==> src/rtl/rd_burst_issuer.sv <==
// AXI4 read-burst issuer: splits burst/tail read requests into AR bursts of at most
// MAX_BEATS, counts R beats to completion and owns the frame address/beat bookkeeping.
module rd_burst_issuer #(
  parameter int ADDR_WIDTH = 32,
  parameter int DATA_BYTES = 8,
  parameter int ARSIZE     = 3,
  parameter int LSIZE      = 9,
  parameter int FSIZE      = 24,
  parameter int BURST_LEN  = 100,
  parameter int MAX_BEATS  = 64
) (
  input  logic                  clock,
  input  logic                  rst_n,
  input  logic                  fsync,
  input  logic [ADDR_WIDTH-1:0] base_addr,
  input  logic [FSIZE-1:0]      frame_beats,
  input  logic                  burst_req,
  input  logic                  tail_req,
  input  logic [LSIZE-1:0]      req_len,
  output logic                  resp,
  output logic                  done,
  output logic                  tail_status,
  output logic [LSIZE-1:0]      tail_len,
  output logic                  busy,
  output logic [ADDR_WIDTH-1:0] araddr,
  output logic [7:0]            arlen,
  output logic [2:0]            arsize,
  output logic [1:0]            arburst,
  output logic                  arvalid,
  input  logic                  arready,
  input  logic                  rvalid,
  input  logic                  rready,
  input  logic                  rlast
);

  // Wide enough for both a request length and a full 256-beat burst
  localparam int BW = (LSIZE > 9) ? LSIZE : 9;

  typedef enum logic [1:0] {
    IDLE  = 2'd0,
    ISSUE = 2'd1,
    DATA  = 2'd2,
    DRAIN = 2'd3
  } state_t;

  state_t                  state_r, state_s;
  logic [ADDR_WIDTH-1:0]   cur_addr_r, cur_addr_s;
  logic [FSIZE-1:0]        remaining_r, remaining_s;
  logic [LSIZE-1:0]        len_left_r, len_left_s;
  logic                    abort_r, abort_s;
  logic [ADDR_WIDTH-1:0]   araddr_r, araddr_s;
  logic [7:0]              arlen_r, arlen_s;
  logic                    arvalid_r, arvalid_s;
  logic                    resp_r, resp_s;
  logic                    done_r, done_s;
  logic                    busy_r, busy_s;
  logic                    tail_status_r, tail_status_s;
  logic [LSIZE-1:0]        tail_len_r, tail_len_s;
  logic [BW-1:0]           beats_s;
  logic                    r_last_s;

  assign r_last_s = rvalid & rready & rlast;

  // Beats for the next AR: outstanding request length capped at MAX_BEATS
  always_comb begin
    if (BW'(len_left_r) > BW'(MAX_BEATS)) begin
      beats_s = BW'(MAX_BEATS);
    end else begin
      beats_s = BW'(len_left_r);
    end
  end

  // Next-state and next-output logic
  always_comb begin
    state_s     = state_r;
    cur_addr_s  = cur_addr_r;
    remaining_s = remaining_r;
    len_left_s  = len_left_r;
    abort_s     = abort_r;
    araddr_s    = araddr_r;
    arlen_s     = arlen_r;
    arvalid_s   = arvalid_r;
    resp_s      = 1'b0;
    done_s      = 1'b0;
    case (state_r)
      IDLE: begin
        if (fsync) begin
          state_s = IDLE;
        end else if (burst_req || tail_req) begin
          resp_s     = 1'b1;
          len_left_s = req_len;
          abort_s    = 1'b0;
          if (req_len == {LSIZE{1'b0}}) begin
            done_s  = 1'b1;
            state_s = IDLE;
          end else begin
            state_s = ISSUE;
          end
        end else begin
          state_s = IDLE;
        end
      end
      ISSUE: begin
        if (!arvalid_r) begin
          if (fsync) begin
            state_s = IDLE;
          end else begin
            arvalid_s = 1'b1;
            araddr_s  = cur_addr_r;
            arlen_s   = 8'(beats_s - BW'(1));
          end
        end else if (arready) begin
          arvalid_s = 1'b0;
          // An aborted burst still has to be drained but must not touch the frame counters
          if (fsync || abort_r) begin
            state_s = DRAIN;
          end else begin
            cur_addr_s = cur_addr_r + ADDR_WIDTH'(beats_s) * ADDR_WIDTH'(DATA_BYTES);
            len_left_s = len_left_r - LSIZE'(beats_s);
            state_s    = DATA;
            if (32'(remaining_r) > 32'(beats_s)) begin
              remaining_s = remaining_r - FSIZE'(beats_s);
            end else begin
              remaining_s = {FSIZE{1'b0}};
            end
          end
        end else begin
          abort_s = abort_r | fsync;
        end
      end
      DATA: begin
        if (r_last_s) begin
          if (fsync) begin
            state_s = IDLE;
          end else if (len_left_r != {LSIZE{1'b0}}) begin
            state_s = ISSUE;
          end else begin
            done_s  = 1'b1;
            state_s = IDLE;
          end
        end else if (fsync) begin
          state_s = DRAIN;
        end else begin
          state_s = DATA;
        end
      end
      DRAIN: begin
        if (r_last_s) begin
          state_s = IDLE;
        end else begin
          state_s = DRAIN;
        end
      end
      default: begin
        state_s = IDLE;
      end
    endcase
  end

  // Status derived from the registered remaining count, so it lags it by a cycle
  always_comb begin
    tail_status_s = (32'(remaining_r) <= 32'(BURST_LEN));
    tail_len_s    = LSIZE'(remaining_r);
    busy_s        = (state_s != IDLE);
  end

  // State register; fsync reload has priority over every other counter update
  always_ff @(posedge clock or negedge rst_n) begin
    if (!rst_n) begin
      state_r       <= IDLE;
      cur_addr_r    <= {ADDR_WIDTH{1'b0}};
      remaining_r   <= {FSIZE{1'b0}};
      len_left_r    <= {LSIZE{1'b0}};
      abort_r       <= 1'b0;
      araddr_r      <= {ADDR_WIDTH{1'b0}};
      arlen_r       <= 8'd0;
      arvalid_r     <= 1'b0;
      resp_r        <= 1'b0;
      done_r        <= 1'b0;
      busy_r        <= 1'b0;
      tail_status_r <= 1'b0;
      tail_len_r    <= {LSIZE{1'b0}};
    end else begin
      state_r       <= state_s;
      cur_addr_r    <= fsync ? base_addr : cur_addr_s;
      remaining_r   <= fsync ? frame_beats : remaining_s;
      len_left_r    <= len_left_s;
      abort_r       <= abort_s;
      araddr_r      <= araddr_s;
      arlen_r       <= arlen_s;
      arvalid_r     <= arvalid_s;
      resp_r        <= resp_s;
      done_r        <= done_s;
      busy_r        <= busy_s;
      tail_status_r <= tail_status_s;
      tail_len_r    <= tail_len_s;
    end
  end

  assign resp        = resp_r;
  assign done        = done_r;
  assign busy        = busy_r;
  assign tail_status = tail_status_r;
  assign tail_len    = tail_len_r;
  assign araddr      = araddr_r;
  assign arlen       = arlen_r;
  assign arvalid     = arvalid_r;
  assign arsize      = 3'(ARSIZE);
  assign arburst     = 2'b01;

endmodule
==> config.mk <==
export PLATFORM = ihp-sg13g2
export DESIGN_NAME = rd_burst_issuer
export DESIGN_NICKNAME = d
export VERILOG_FILES = /design/src/rtl/rd_burst_issuer.sv
export SDC_FILE = /design/constraint.sdc
export NUM_CORES = 1
export LEC_CHECK = 0
export ABC_AREA = 1
export BUFFER_PORTS_ARGS = -buffer_cell sg13g2_buf_4
export CORE_MARGIN = 17
export CORE_UTILIZATION = 55
export CTS_CLUSTER_SIZE = 6
export DETAILED_ROUTE_END_ITERATION = 10
export PLACE_DENSITY_LB_ADDON = 0.2
export SLEW_MARGIN = 15
export SYNTH_ARGS = -nofsm -noshare
export SYNTH_HDL_FRONTEND = slang
export SYNTH_SLANG_ARGS = --single-unit
==> constraint.sdc <==
create_clock -name clock -period 2.75 [get_ports clock]
set_input_delay 0.275 -clock clock [delete_from_list [all_inputs] [get_ports clock]]
set_output_delay 0.275 -clock clock [all_outputs]
set_load 0.02 [all_outputs]
-- Yosys cells after proc, flatten, opt, wreduce, memory -nomap -nowiden
Cells that the tools add are included.
- $lt $le $gt $ge: 3
- mux-type cells: 49
- bitwise gates (word level): 5
- add/subtract/negate cells: 4
- reduce and logical (&&, ||, !) cells: 14
- eq/ne operators: 10
- operators with widths (kind ; count):
    two-way mux 32 bit ; 5
    two-way mux 24 bit ; 6
    two-way mux 9 bit ; 6
    adder 32 x 12 -> 32 bit ; 1
    > comparator 24 x 9 -> 1 bit ; 1
    less-or-equal comparator 24 x 7 -> 1 bit (second input constant) ; 1
    subtractor 24 x 9 -> 24 bit ; 1
    two-way mux 1 bit ; 21
    case mux 9 bit (2 select lines) ; 1
    two-way mux 2 bit ; 7
    inequality test 2 bit (second input constant) ; 7
    nonzero test 2 bit ; 5
    > comparator 9 x 7 -> 1 bit (second input constant) ; 1
    zero test 9 bit ; 1
    nonzero test 9 bit ; 1
    subtractor 9 bit ; 1
    case mux 2 bit (4 select lines) ; 1
    subtractor 8 x 1 -> 8 bit (second input constant) ; 1
    AND reduction 6 bit ; 1
    AND reduction 5 bit ; 1
    equality test 2 bit (second input constant) ; 2
    case mux 1 bit (2 select lines) ; 2
    AND reduction 4 bit ; 1
    AND reduction 3 bit ; 1
    other kinds (6) ; 9
- output and inout port bits: 59
- register bits: 122
- input bits: 74
- word-level logic and storage cells: 98

-- Longest topological paths before layout
Gate-level depths: netlist of the first run.
- depth in word-level cells: 9
- depth in mapped cells: 22
- depth with buffers taken out: 21

-- Worst setup path after synthesis of the first run
Ideal clock, no wire load.
- path kind: reg2reg
- start point: register len_left_r[0]
- end point: register cur_addr_r[29]
- cell stages (with the launch flop): 22
- slack: 683 ps
- setup time: 119 ps
- data required time: 2631 ps
- clock period less this slack: 2067 ps
- arrival time: 1948 ps
- path buffers: 1
- path through: dfrbpq_1 nor2_2 and2_1 nand2_2 nand2_2 nand3_1 o21ai_1 nand2_2 nand3_1 nand3_1 nand2_2 nand2_2 nand2_2 nand4_1 nor3_2 nand3_1 buf_4 nor2b_2 nand2_2 nand2_2 nand3_1 nand2_1
- cells in the longest elaborated chain, start to end: 8
- ends and longest elaborated chain (what ; line ; RTL):
    from (decl) ; 49 ; logic [LSIZE-1:0] len_left_r, len_left_s;
    from (signal assigned) ; 173 ; len_left_r <= {LSIZE{1'b0}};
    from (signal assigned) ; 187 ; len_left_r <= len_left_s;
    > comparator 9 x 7 -> 1 bit ; 66 ; if (BW'(len_left_r) > BW'(MAX_BEATS)) begin
    two-way mux 9 bit * ; 66 ;
    adder 32 x 12 -> 32 bit * ; 118 ; cur_addr_s = cur_addr_r + ADDR_WIDTH'(beats_s) * ADDR_WIDTH'(DATA_BYTES);
    two-way mux 32 bit * ; 115 ; if (fsync || abort_r) begin
    two-way mux 32 bit * ; 112 ; end else if (arready) begin
    two-way mux 32 bit * ; 104 ; if (!arvalid_r) begin
    two-way mux 32 bit * ; 85 ; case (state_r)
    two-way mux 32 bit * ; 185 ; cur_addr_r <= fsync ? base_addr : cur_addr_s;
    to (signal assigned) ; 171 ; cur_addr_r <= {ADDR_WIDTH{1'b0}};
    to (signal assigned) ; 185 ;
    to (decl) ; 47 ; logic [ADDR_WIDTH-1:0] cur_addr_r, cur_addr_s;
Every way passes the cells marked *; elsewhere a longest branch is shown, timed or not. The select of a mux whose other input is x is not followed.
A chain may end at the register's enable or synchronous reset.

-- Final worst setup path of the first run
- start point: register len_left_r[1]
- end point: register remaining_r[22]
- cells in the longest elaborated chain, start to end: 9
- elaborated cells on any way between the ends: 10
- those cells by class: 1 x add/sub; 2 x order compare; 7 x mux
- ends and longest elaborated chain (what ; line ; RTL):
    > comparator 9 x 7 -> 1 bit ; 66 ;
    two-way mux 9 bit * ; 66 ;
    subtractor 24 x 9 -> 24 bit / > comparator 24 x 9 -> 1 bit (equally long branches) ; 122, 121 ;
    two-way mux 24 bit * ; 121 ; if (32'(remaining_r) > 32'(beats_s)) begin
    two-way mux 24 bit * ; 115 ;
    two-way mux 24 bit * ; 112 ;
    two-way mux 24 bit * ; 104 ;
    two-way mux 24 bit * ; 85 ;
    two-way mux 24 bit * ; 186 ; remaining_r <= fsync ? frame_beats : remaining_s;
    to (signal assigned) ; 172 ; remaining_r <= {FSIZE{1'b0}};
    to (signal assigned) ; 186 ;
    to (decl) ; 48 ; logic [FSIZE-1:0] remaining_r, remaining_s;
Marks and branches as above.

==> results.toml, run 1 <==
[critical_path]
slowest_stage = "nor3_2"
crit_path_start_kind = "flip-flop"
path_class = "flip-flop to flip-flop"
endpoint_kind = "flip-flop"
r2r_end = "remaining_r[22]"
cp_max_fo = 8
regToRegSetupSlack_ns = 0.31
cp.required_ns = 2.99
critPathArrivalTime_ns = 2.68
cp_common_cell = "o21ai_1"
timing.rr.start = "len_left_r[1]"
critPathMaxStageDelay_ns = 0.25
crit_chain = "nor2_2, and2_1, nand2_2, nand2_2, nand2_1, xnor2_1, nor2_1, a21oi_2, o21ai_1, inv_1, o21ai_1, nand3_1, nand4_1, nor3_2, nand2_1, nor2_1, xnor2_1, o21ai_1"
rr_worst_depth = 18

[place]
gp_congestion = 0.510
dp_slack_ns = 0.255
numPortBuffers = 127
dp_hpwl_um = 19200

[sta]
finalHoldViolations = 0
report.final.slew_viol_count = 0
finalClockSkew_ns = 0.00915
max_slew_margin = 0.873
fin_crit_ns = 2.44
drv_fanout = 1
setup_ws_ns = 0.311
period_share = 0.887
max_freq_mhz = 410
setup_viol_count_final = 0
tightest_slew_ns = 0.318
setup-tns-final_ns = 0
grt_setup_unrepaired = "no"

[final_layout]
final_common_cell = "nand2_1"
layout_common_cells = "nand2_1 (132), buf_4 (129), dfrbpq_1 (121), inv_1 (102), nor2_1 (84)"
area_delta_synth_final_pct = 31.3
drive_above_1_share = 0.206
nets = 1056
antenna_cells = 0

[clock_tree]
cts_sinks = 121
clk_pin_slew_ns = 0.03
cts_buffers = 49
holdBufCountCts = 0
clock_path_buffers = 3
ctsRootBufferMaster = "buf_8"
cts_tree = "built"
clkLatencyLatePin_ns = 0.37
htree_levels = 5

[routing]
route.metal4.wl_um = 1030
first_pass_iters = 5
ant_nets = 0
wl_metal2_um = 13200
drtIter0Drc = 359
wl_per_cell_um = 25.4
route.metal3.wl_um = 10800
vias = 5957
drt-total-wl_um = 25000
drc = 0
post_drt_via_cell_ratio = 6.04

[yosys]
ys_ff_latch = 121
yosys.area_share.xor_xnor = 0.0242
synth_comb_area_leader = "simple AND/OR/NAND/NOR gates"
synth_top_area_frac = 0.520
yosys-mux-area-fraction = 0.00318
synthTopCellsByArea = "dfrbpq_1 (52%), nand2_1 (8.5%), nor2_1 (5.3%)"
ys.flop_type = "dfrbpq_1"
synth-compound-area-share = 0.133
syn_area_per_cell_sq_um = 14.7
postSynthCellCount = 776
synth_seq_area_share = 0.520
yosys.area_share.simple = 0.245
ys_warn_count = 1
synth_cell_types = 34
yosysTopAreaCell = "dfrbpq_1"
syn_area_sq_mm = 0.0114

[die]
rows = 37
start_util = 0.568
die_area_sq_mm = 0.0317
dieHeight_um = 178
placeableCoreArea_sq_mm = 0.0201
taps = 0
dieWidth_um = 178
io_pins = 133

[min_path]
hold_class = "primary input to flip-flop"
min_to = "cur_addr_r[2]"
hold_depth = 3
min_from = "base_addr[2]"

[run_status]
failed_checks = "max-fanout violations"
outcome = "finished with violations"

[global_route]
grt_pass1_wl_um = 39400
grt_usage = 0.107
antenna_found_initial = 0
gr-total-overflow = 0
grt_max_degree = 17
grt_pass1_vias = 6150

[power_and_ir_drop]
leakage_nw = 448
seqPwrFrac = 0.449
swShare = 0.256
p_sw_w = 0.00191
power.density_mw_per_mm2 = 500
p_int_w = 0.00557
clkPwrFrac = 0.322
ir_drop_mv = 24.9
p_comb_frac = 0.229

[flow_run]
maxCapViolCount = 0
## power groups by stage
| stage | clock network, W | registers (W) | logic [W] |
|---|---|---|---|
| 2_1_floorplan | 0 | 0.00348 | 0.000817 |
| 3_3_place_gp | 0 | 0.00335 | 0.00165 |
| 3_5_place_dp | 0 | 0.00337 | 0.00169 |
| 4_1_cts | 0.00242 | 0.00336 | 0.00172 |
| 5_1_grt | 0.00251 | 0.00341 | 0.00188 |
| 6_report | 0.00241 | 0.00336 | 0.00172 |
## kinds of logic (layout without fill, tap and decap cells)
| logic type | after synthesis | in the layout |
|---|---|---|
| simple gates | 341 | 341 |
| buf+inv | 134 | 342 |
| flops | 121 | 121 |
| mux | 2 | 2 |
| compound gates | 157 | 157 |
| xor+xnor | 19 | 19 |
| other cells | 2 | 5 |
## metrics by stage
step | util | hold slack [ns] | cells | total power [W] | area [sq um]
2_1_floorplan | - | 0.203 | 779 | 0.00430 | 11400
3_3_place_gp | 0.668 | 0.219 | 929 | 0.00500 | 13400
3_5_place_dp | 0.668 | 0.220 | 929 | 0.00506 | 13400
4_1_cts | 0.745 | 0.0618 | 985 | 0.00750 | 14900
5_1_grt | 0.746 | 0.0697 | 987 | 0.00780 | 15000
6_report | 0.746 | 0.0820 | 987 | 0.00748 | 15000
## worst max path at each step
stage	start	to	slack (ns)	cells past startpoint
finish	len_left_r[1]	remaining_r[22]	0.31	18
global route	len_left_r[2]	remaining_r[21]	0.04	19
CTS	len_left_r[1]	cur_addr_r[29]	0.24	20
detailed placement	len_left_r[1]	cur_addr_r[29]	0.25	20
global placement	len_left_r[1]	cur_addr_r[29]	0.39	20
floorplan	len_left_r[0]	cur_addr_r[29]	0.68	21
## repair_timing
action                                  CTS  global route
gates resized for setup                   0             1
setup buffers                             0             2
endpoints found under the setup margin    0             8
## metal layers
layer	GRT usage	part of all wire	vias to the layer above
Metal1	-	-	3058
Metal2	0.273	0.53	2721
Metal3	0.166	0.43	178
Metal4	0.00313	0.041	0
Metal5	0	0	-
## critical path: cells and delay by family (launching register included)
kind / cells / cell delay, ns
AND/OR/NAND/NOR: 11 / 1.35
AO/OA/AOI/OAI: 4 / 0.35
XOR/XNOR: 2 / 0.32
flip-flops: 1 / 0.23
buffers and inverters: 1 / 0.06
## state kept, by name (all words and copies together), names as in the netlist
| register | flops |
|---|---|
| abort_r | 1 |
| araddr | 32 |
| arlen | 7 |
| arvalid | 1 |
| busy | 1 |
| cur_addr_r | 32 |
| done | 1 |
| len_left_r | 9 |
| remaining_r | 24 |
| resp | 1 |
| state_r | 2 |
| tail_len | 9 |
| tail_status | 1 |
## synthesized netlist by cell type, types with 3 or more instances
| cell | instances |
|---|---|
| xnor2_1 | 15 |
| nor2_1 | 84 |
| nand2_2 | 9 |
| dfrbpq_1 | 121 |
| a22oi_1 | 36 |
| nand4_1 | 10 |
| nand2_1 | 133 |
| nor3_1 | 11 |
| nand2b_1 | 10 |
| nor2b_1 | 6 |
| and2_1 | 4 |
| buf_1 | 32 |
| nand3_1 | 51 |
| nand3b_1 | 3 |
| xor2_1 | 4 |
| a21oi_1 | 61 |
| nor4_1 | 8 |
| inv_1 | 95 |
| o21ai_1 | 54 |
| inv_2 | 3 |
| nor2_2 | 6 |
| a21o_1 | 4 |
## final cells by class
type	count	area, sq um
Clock inverter	7	38.1
Clock buffer	49	1500
Multi-Input combinational cell	519	4630
Sequential cell	121	5930
Inverter	98	539
Tie cell	5	36.3
Fill cell	858	5100
Timing Repair Buffer	188	2300
Power figures use the tool's default switching activity.
==> run 2, diff against run 1 <==
ABC_AREA = default   (was 1)
CTS_CLUSTER_SIZE = 5   (was 6)
REMOVE_ABC_BUFFERS = 1   (was default)
==> run 2 against run 1 <==
Compared with the run above: maximum frequency up 20%; sequential power up 1%; clock skew down 0.0022 ns; final cell count down 8.2%; register-to-register slack better by 0.41 ns; the flow still finishes with violations (max-fanout violations); global-route usage down 0.086 points; critical path depth down 9; design area up 2.9%; worst hold slack worse by 0.0080 ns; largest power group unchanged; via count down 0.79%; power up 4.5%; critical endpoint is now remaining_r[18].
==> results.toml, run 2 <==
[global_route]
grt_pass1_vias = 5990
antenna_found_initial = 0
grt_max_degree = 17
grt_usage = 0.107
grt_pass1_wl_um = 40900
gr-total-overflow = 0

[final_layout]
nets = 975
layout_common_cells = "buf_4 (128), dfrbpq_1 (121), nand2_1 (70), o21ai_1 (63), buf_1 (61)"
area_delta_synth_final_pct = 27.6
antenna_cells = 0
stdcell_count = 906
drive_above_1_share = 0.219
n_fill_cell = 911
final_common_cell = "buf_4"

[sta]
report.final.slew_viol_count = 0
whs_ns = 0.0740
period_share = 0.739
drv_fanout = 1
finalClockSkew_ns = 0.00690
max_freq_mhz = 492
grt_setup_unrepaired = "no"
tightest_slew_ns = 0.713
finalHoldViolations = 0
fin_crit_ns = 2.03
max_slew_margin = 0.716
setup_viol_count_final = 0

[die]
rows = 38
io_pins = 133
taps = 0
dieWidth_um = 182
die_area_sq_mm = 0.0332
start_util = 0.569
dieHeight_um = 182
placeableCoreArea_sq_mm = 0.0212

[power_and_ir_drop]
leakage_nw = 496
ir_drop_mv = 10.7
p_total_w = 0.00782
p_comb_frac = 0.256
clkPwrFrac = 0.309
power.density_mw_per_mm2 = 507
p_int_w = 0.00575
seqPwrFrac = 0.435
swShare = 0.265
p_sw_w = 0.00207

[routing]
drt-total-wl_um = 26000
wl_per_cell_um = 28.7
ant_nets = 0
vias = 5910
post_drt_via_cell_ratio = 6.52
drc = 0
drtIter0Drc = 490
first_pass_iters = 4

[min_path]
hold_depth = 3
hold_class = "primary input to flip-flop"

[place]
dp_hpwl_um = 19700
numPortBuffers = 127
gp_congestion = 0.507
placed_cells = 850

[yosys]
ys_warn_count = 1
syn_area_sq_mm = 0.0121
syn_area_per_cell_sq_um = 16.8
ys_ff_latch = 121
yosys-top-cells-count = "dfrbpq_1 (121), nand2_1 (70), o21ai_1 (63)"
synth_top_area_frac = 0.491
yosysTopAreaCell = "dfrbpq_1"
synth_cell_types = 39
postSynthCellCount = 717
synthTopCellsByArea = "dfrbpq_1 (49%), mux2_1 (6.5%), o21ai_1 (4.7%)"
yosysMostFrequentCell = "dfrbpq_1"
ys.flop_type = "dfrbpq_1"
synth_seq_area_share = 0.491

[critical_path]
critPathArrivalTime_ns = 2.28
cp.required_ns = 3.00
regToRegSetupSlack_ns = 0.72
path_class = "flip-flop to flip-flop"
cp_max_fo = 8
rr_worst_depth = 9
endpoint_kind = "flip-flop"
crit_path_start_kind = "flip-flop"

[clock_tree]
clock_path_buffers = 3
cts_sinks = 121
htree_levels = 5
cts_repair_resize_count = 0
cts_tree = "built"
cts_buffers = 49
clkLatencyLatePin_ns = 0.37
ctsRootBufferMaster = "buf_8"
cts_setup_buffers = 0
holdBufCountCts = 0
clk_pin_slew_ns = 0.03

[run_status]
outcome = "finished with violations"
failed_checks = "max-fanout violations"

[flow_run]
maxCapViolCount = 0
## run 2: path summary, 6_finish.rpt
check,startpoint,to
max,len_left_r[2],remaining_r[18]
min,base_addr[10],cur_addr_r[10]
max reg2reg,len_left_r[2],remaining_r[18]
min reg2reg,remaining_r[3],tail_len[3]
max in group asynchronous,rst_n,remaining_r[2]
min in group asynchronous,rst_n,remaining_r[14]
## run 2: layout make-up
class                      count  area, sq um  area share
clock buffer                  49         1500      0.0976
timing repair buffer         191         2320       0.150
sequential                   121         5930       0.385
clock inverter                 7         38.1     0.00247
tie                            5         36.3     0.00235
inverter                      32          174      0.0113
multi-input combinational    501         5410       0.351
## run 2: routing by layer
metal | track usage | vias up | wire, um
Metal1 | - | 2983 | -
Metal5 | 0 | - | 20
Metal3 | 0.154 | 201 | 10800
Metal4 | 0.00566 | 2 | 1180
Metal2 | 0.283 | 2724 | 14000
## run 2: kinds of logic (layout without fill, tap and decap cells)
kind of cell	Yosys count	after routing	synth area share
other	2	5	0.00120
buffers and inverters	93	279	0.0595
DFF	121	121	0.491
and+or+nand+nor	285	285	0.222
AOI/OAI and AO/OA	131	131	0.111
xor gates and xnor gates	42	42	0.0505
muxes	43	43	0.0646
## run 2: critical path: stages, from the launching register on
cell and delay (ns):
dfrbpq_1 0.26, inv_1 0.15, a221oi_1 0.26, o21ai_1 0.19
a21oi_2 0.12, a21o_2 0.14, buf_1 0.14, nand4_1 0.29
or3_1 0.22, a21o_1 0.13
## run 2: power groups by stage
stage	Combinational, W	Sequential (W)	Clock (W)
after detailed placement	0.00198	0.00341	0
after global routing	0.00218	0.00345	0.00252
final	0.00200	0.00340	0.00241
after global placement	0.00193	0.00339	0
after CTS	0.00200	0.00340	0.00243
after floorplan	0.000991	0.00354	0
## run 2: metrics by stage
stage               setup slack, ns  setup TNS (ns)  instance area [sq um]  utilization
finish                        0.718               0                  15400        0.726
global route                  0.525               0                  15400        0.726
CTS                           0.758               0                  15400        0.726
detailed placement            0.761               0                  13900        0.653
global placement              0.843               0                  13900        0.653
floorplan                   -0.0758          -0.644                  11600            -
==> run 3, diff against run 2 <==
CORE_UTILIZATION = 51   (was 55)
clock period = 1.65 ns   (was 2.75 ns; I/O delays follow)
==> run 3 against run 2 <==
Compared with the run above: the flow still finishes with violations (max-fanout violations); largest cell class unchanged; via count increased by 5.8%; clock skew increased by 0.011 ns; combinational power increased by 89%; die area increased by 6.4%; clock power increased by 67%; setup slack got worse by 0.71 ns; sequential power increased by 66%; count of clock-buffer cells in the layout unchanged; critical path type unchanged; sequential share of layout area decreased by 2.9 points; maximum frequency increased by 24%; global-route usage about the same; routed wire length increased by 8.2%.
==> results.toml, run 3 (synthesis gave the netlist of run 2 again) <==
[run_status]
outcome = "finished with violations"
failed_checks = "max-fanout violations"

[clock_tree]
htree_levels = 5
clkLatencyLatePin_ns = 0.38
clk_pin_slew_ns = 0.02
cts_buffers = 49
ctsRootBufferMaster = "buf_8"
cts_tree = "built"
cts_sinks = 121
clock_path_buffers = 3

[global_route]
antenna_found_initial = 0
gr-total-overflow = 0
grt_pass1_vias = 6274
grt_max_degree = 17
grt_usage = 0.107
grt_pass1_wl_um = 44100

[routing]
vias = 6254
wl_metal2_um = 15700
drt-total-wl_um = 28200
first_pass_iters = 5
drtIter0Drc = 471
ant_nets = 0
post_drt_via_cell_ratio = 6.20
drc = 0
route.metal3.wl_um = 11300
wl_per_cell_um = 27.9
route.metal4.wl_um = 1090

[die]
placeableCoreArea_sq_mm = 0.0232
io_pins = 133
start_util = 0.522
dieWidth_um = 188
dieHeight_um = 188
rows = 40
die_area_sq_mm = 0.0353
taps = 0

[sta]
tightest_slew_ns = 0.410
drv_fanout = 1
period_share = 0.995
finalHoldViolations = 0
fin_crit_ns = 1.64
max_freq_mhz = 609
max_slew_margin = 0.837
report.final.slew_viol_count = 0
setup_viol_count_final = 0
setup_ws_ns = 0.00828
finalClockSkew_ns = 0.0184

[place]
dp_slack_ns = 0.0201
numPortBuffers = 127
dp_hpwl_um = 20900
gp_congestion = 0.558

[final_layout]
nets = 1078
final_common_cell = "buf_4"
finalCoreUtilization = 0.720
layout_common_cells = "buf_4 (129), dfrbpq_1 (115), buf_1 (104), nand2_1 (70), o21ai_1 (63)"
area_delta_synth_final_pct = 38.1
antenna_cells = 0
n_fill_cell = 992
drive_above_1_share = 0.224

[critical_path]
critPathArrivalTime_ns = 1.89
endpoint_kind = "flip-flop"
path_class = "flip-flop to flip-flop"
cp.required_ns = 1.90
crit_path_start_kind = "flip-flop"
cp_max_fo = 6

[power_and_ir_drop]
ir_drop_mv = 21.4
leakage_nw = 557
power.density_mw_per_mm2 = 807

[min_path]
hold_class = "primary input to flip-flop"

[flow_run]
maxCapViolCount = 0
[run 3: timing repair]
| action | 4_1_cts | 5_1_grt |
|---|---|---|
| setup endpoints to repair | 0 | 36 |
| hold endpoints to repair | 43 | 0 |
| gates resized for setup | 0 | 14 |
| setup buffers | 0 | 19 |
| hold buffers | 42 | 0 |
[run 3: report_power, final]
part / total (W) / switching (W) / internal, W
sequential: 0.00564 / 0.000478 / 0.00517
clock: 0.00403 / 0.00115 / 0.00288
combinational: 0.00378 / 0.00198 / 0.00180
total: 0.0135 / 0.00361 / 0.00984
[run 3: per-layer routing]
layer	track usage	part of all wire
Metal2	0.293	0.56
Metal3	0.148	0.40
Metal4	0.00452	0.039
Metal5	0	0.00025
[run 3: cell type report]
cell class,count,area [sq um],share of cell area
Clock inverter,7,38.1,0.00228
Multi-Input combinational cell,501,5440,0.326
Tie cell,5,36.3,0.00218
Sequential cell,121,5940,0.356
Inverter,32,174,0.0104
Clock buffer,49,1500,0.0902
Timing Repair Buffer,294,3540,0.212
[run 3: stage by stage]
stage                     cells  hold WS [ns]  cell area, sq um  total power, W  TNS (ns)
after detailed placement    892         0.236             14200         0.00920         0
after global routing       1009       0.00886             16700          0.0140   -0.0909
after CTS                   990      0.000197             16500          0.0133         0
after floorplan             659         0.243             11600         0.00755    -51.03
after global placement      892         0.234             14200         0.00907         0
final                      1009        0.0143             16700          0.0135         0
[run 3: worst paths after layout]
| check | start | endpoint | slack, ns | cells past startpoint |
|---|---|---|---|---|
| worst max-delay path | len_left_r[1] | remaining_r[15] | 0.008 | 9 |
| worst min-delay path | req_len[6] | len_left_r[6] | 0.01 | 3 |
| worst max register to register | len_left_r[1] | remaining_r[15] | 0.008 | 9 |
| worst min register to register | remaining_r[3] | tail_len[3] | 0.23 | 0 |
| max in group asynchronous | rst_n | tail_len[2] | 0.71 | 4 |
| min in group asynchronous | rst_n | cur_addr_r[0] | 0.39 | 2 |
[run 3: worst max-delay path, stage by stage (launching register included)]
cell and delay, ns:
dfrbpq_2 0.22, nand2b_1 0.11, a221oi_1 0.23, o21ai_1 0.19
a21oi_2 0.11, a21o_2 0.13, nand4_1 0.17, buf_1 0.16
nand2b_1 0.10, a21o_1 0.12
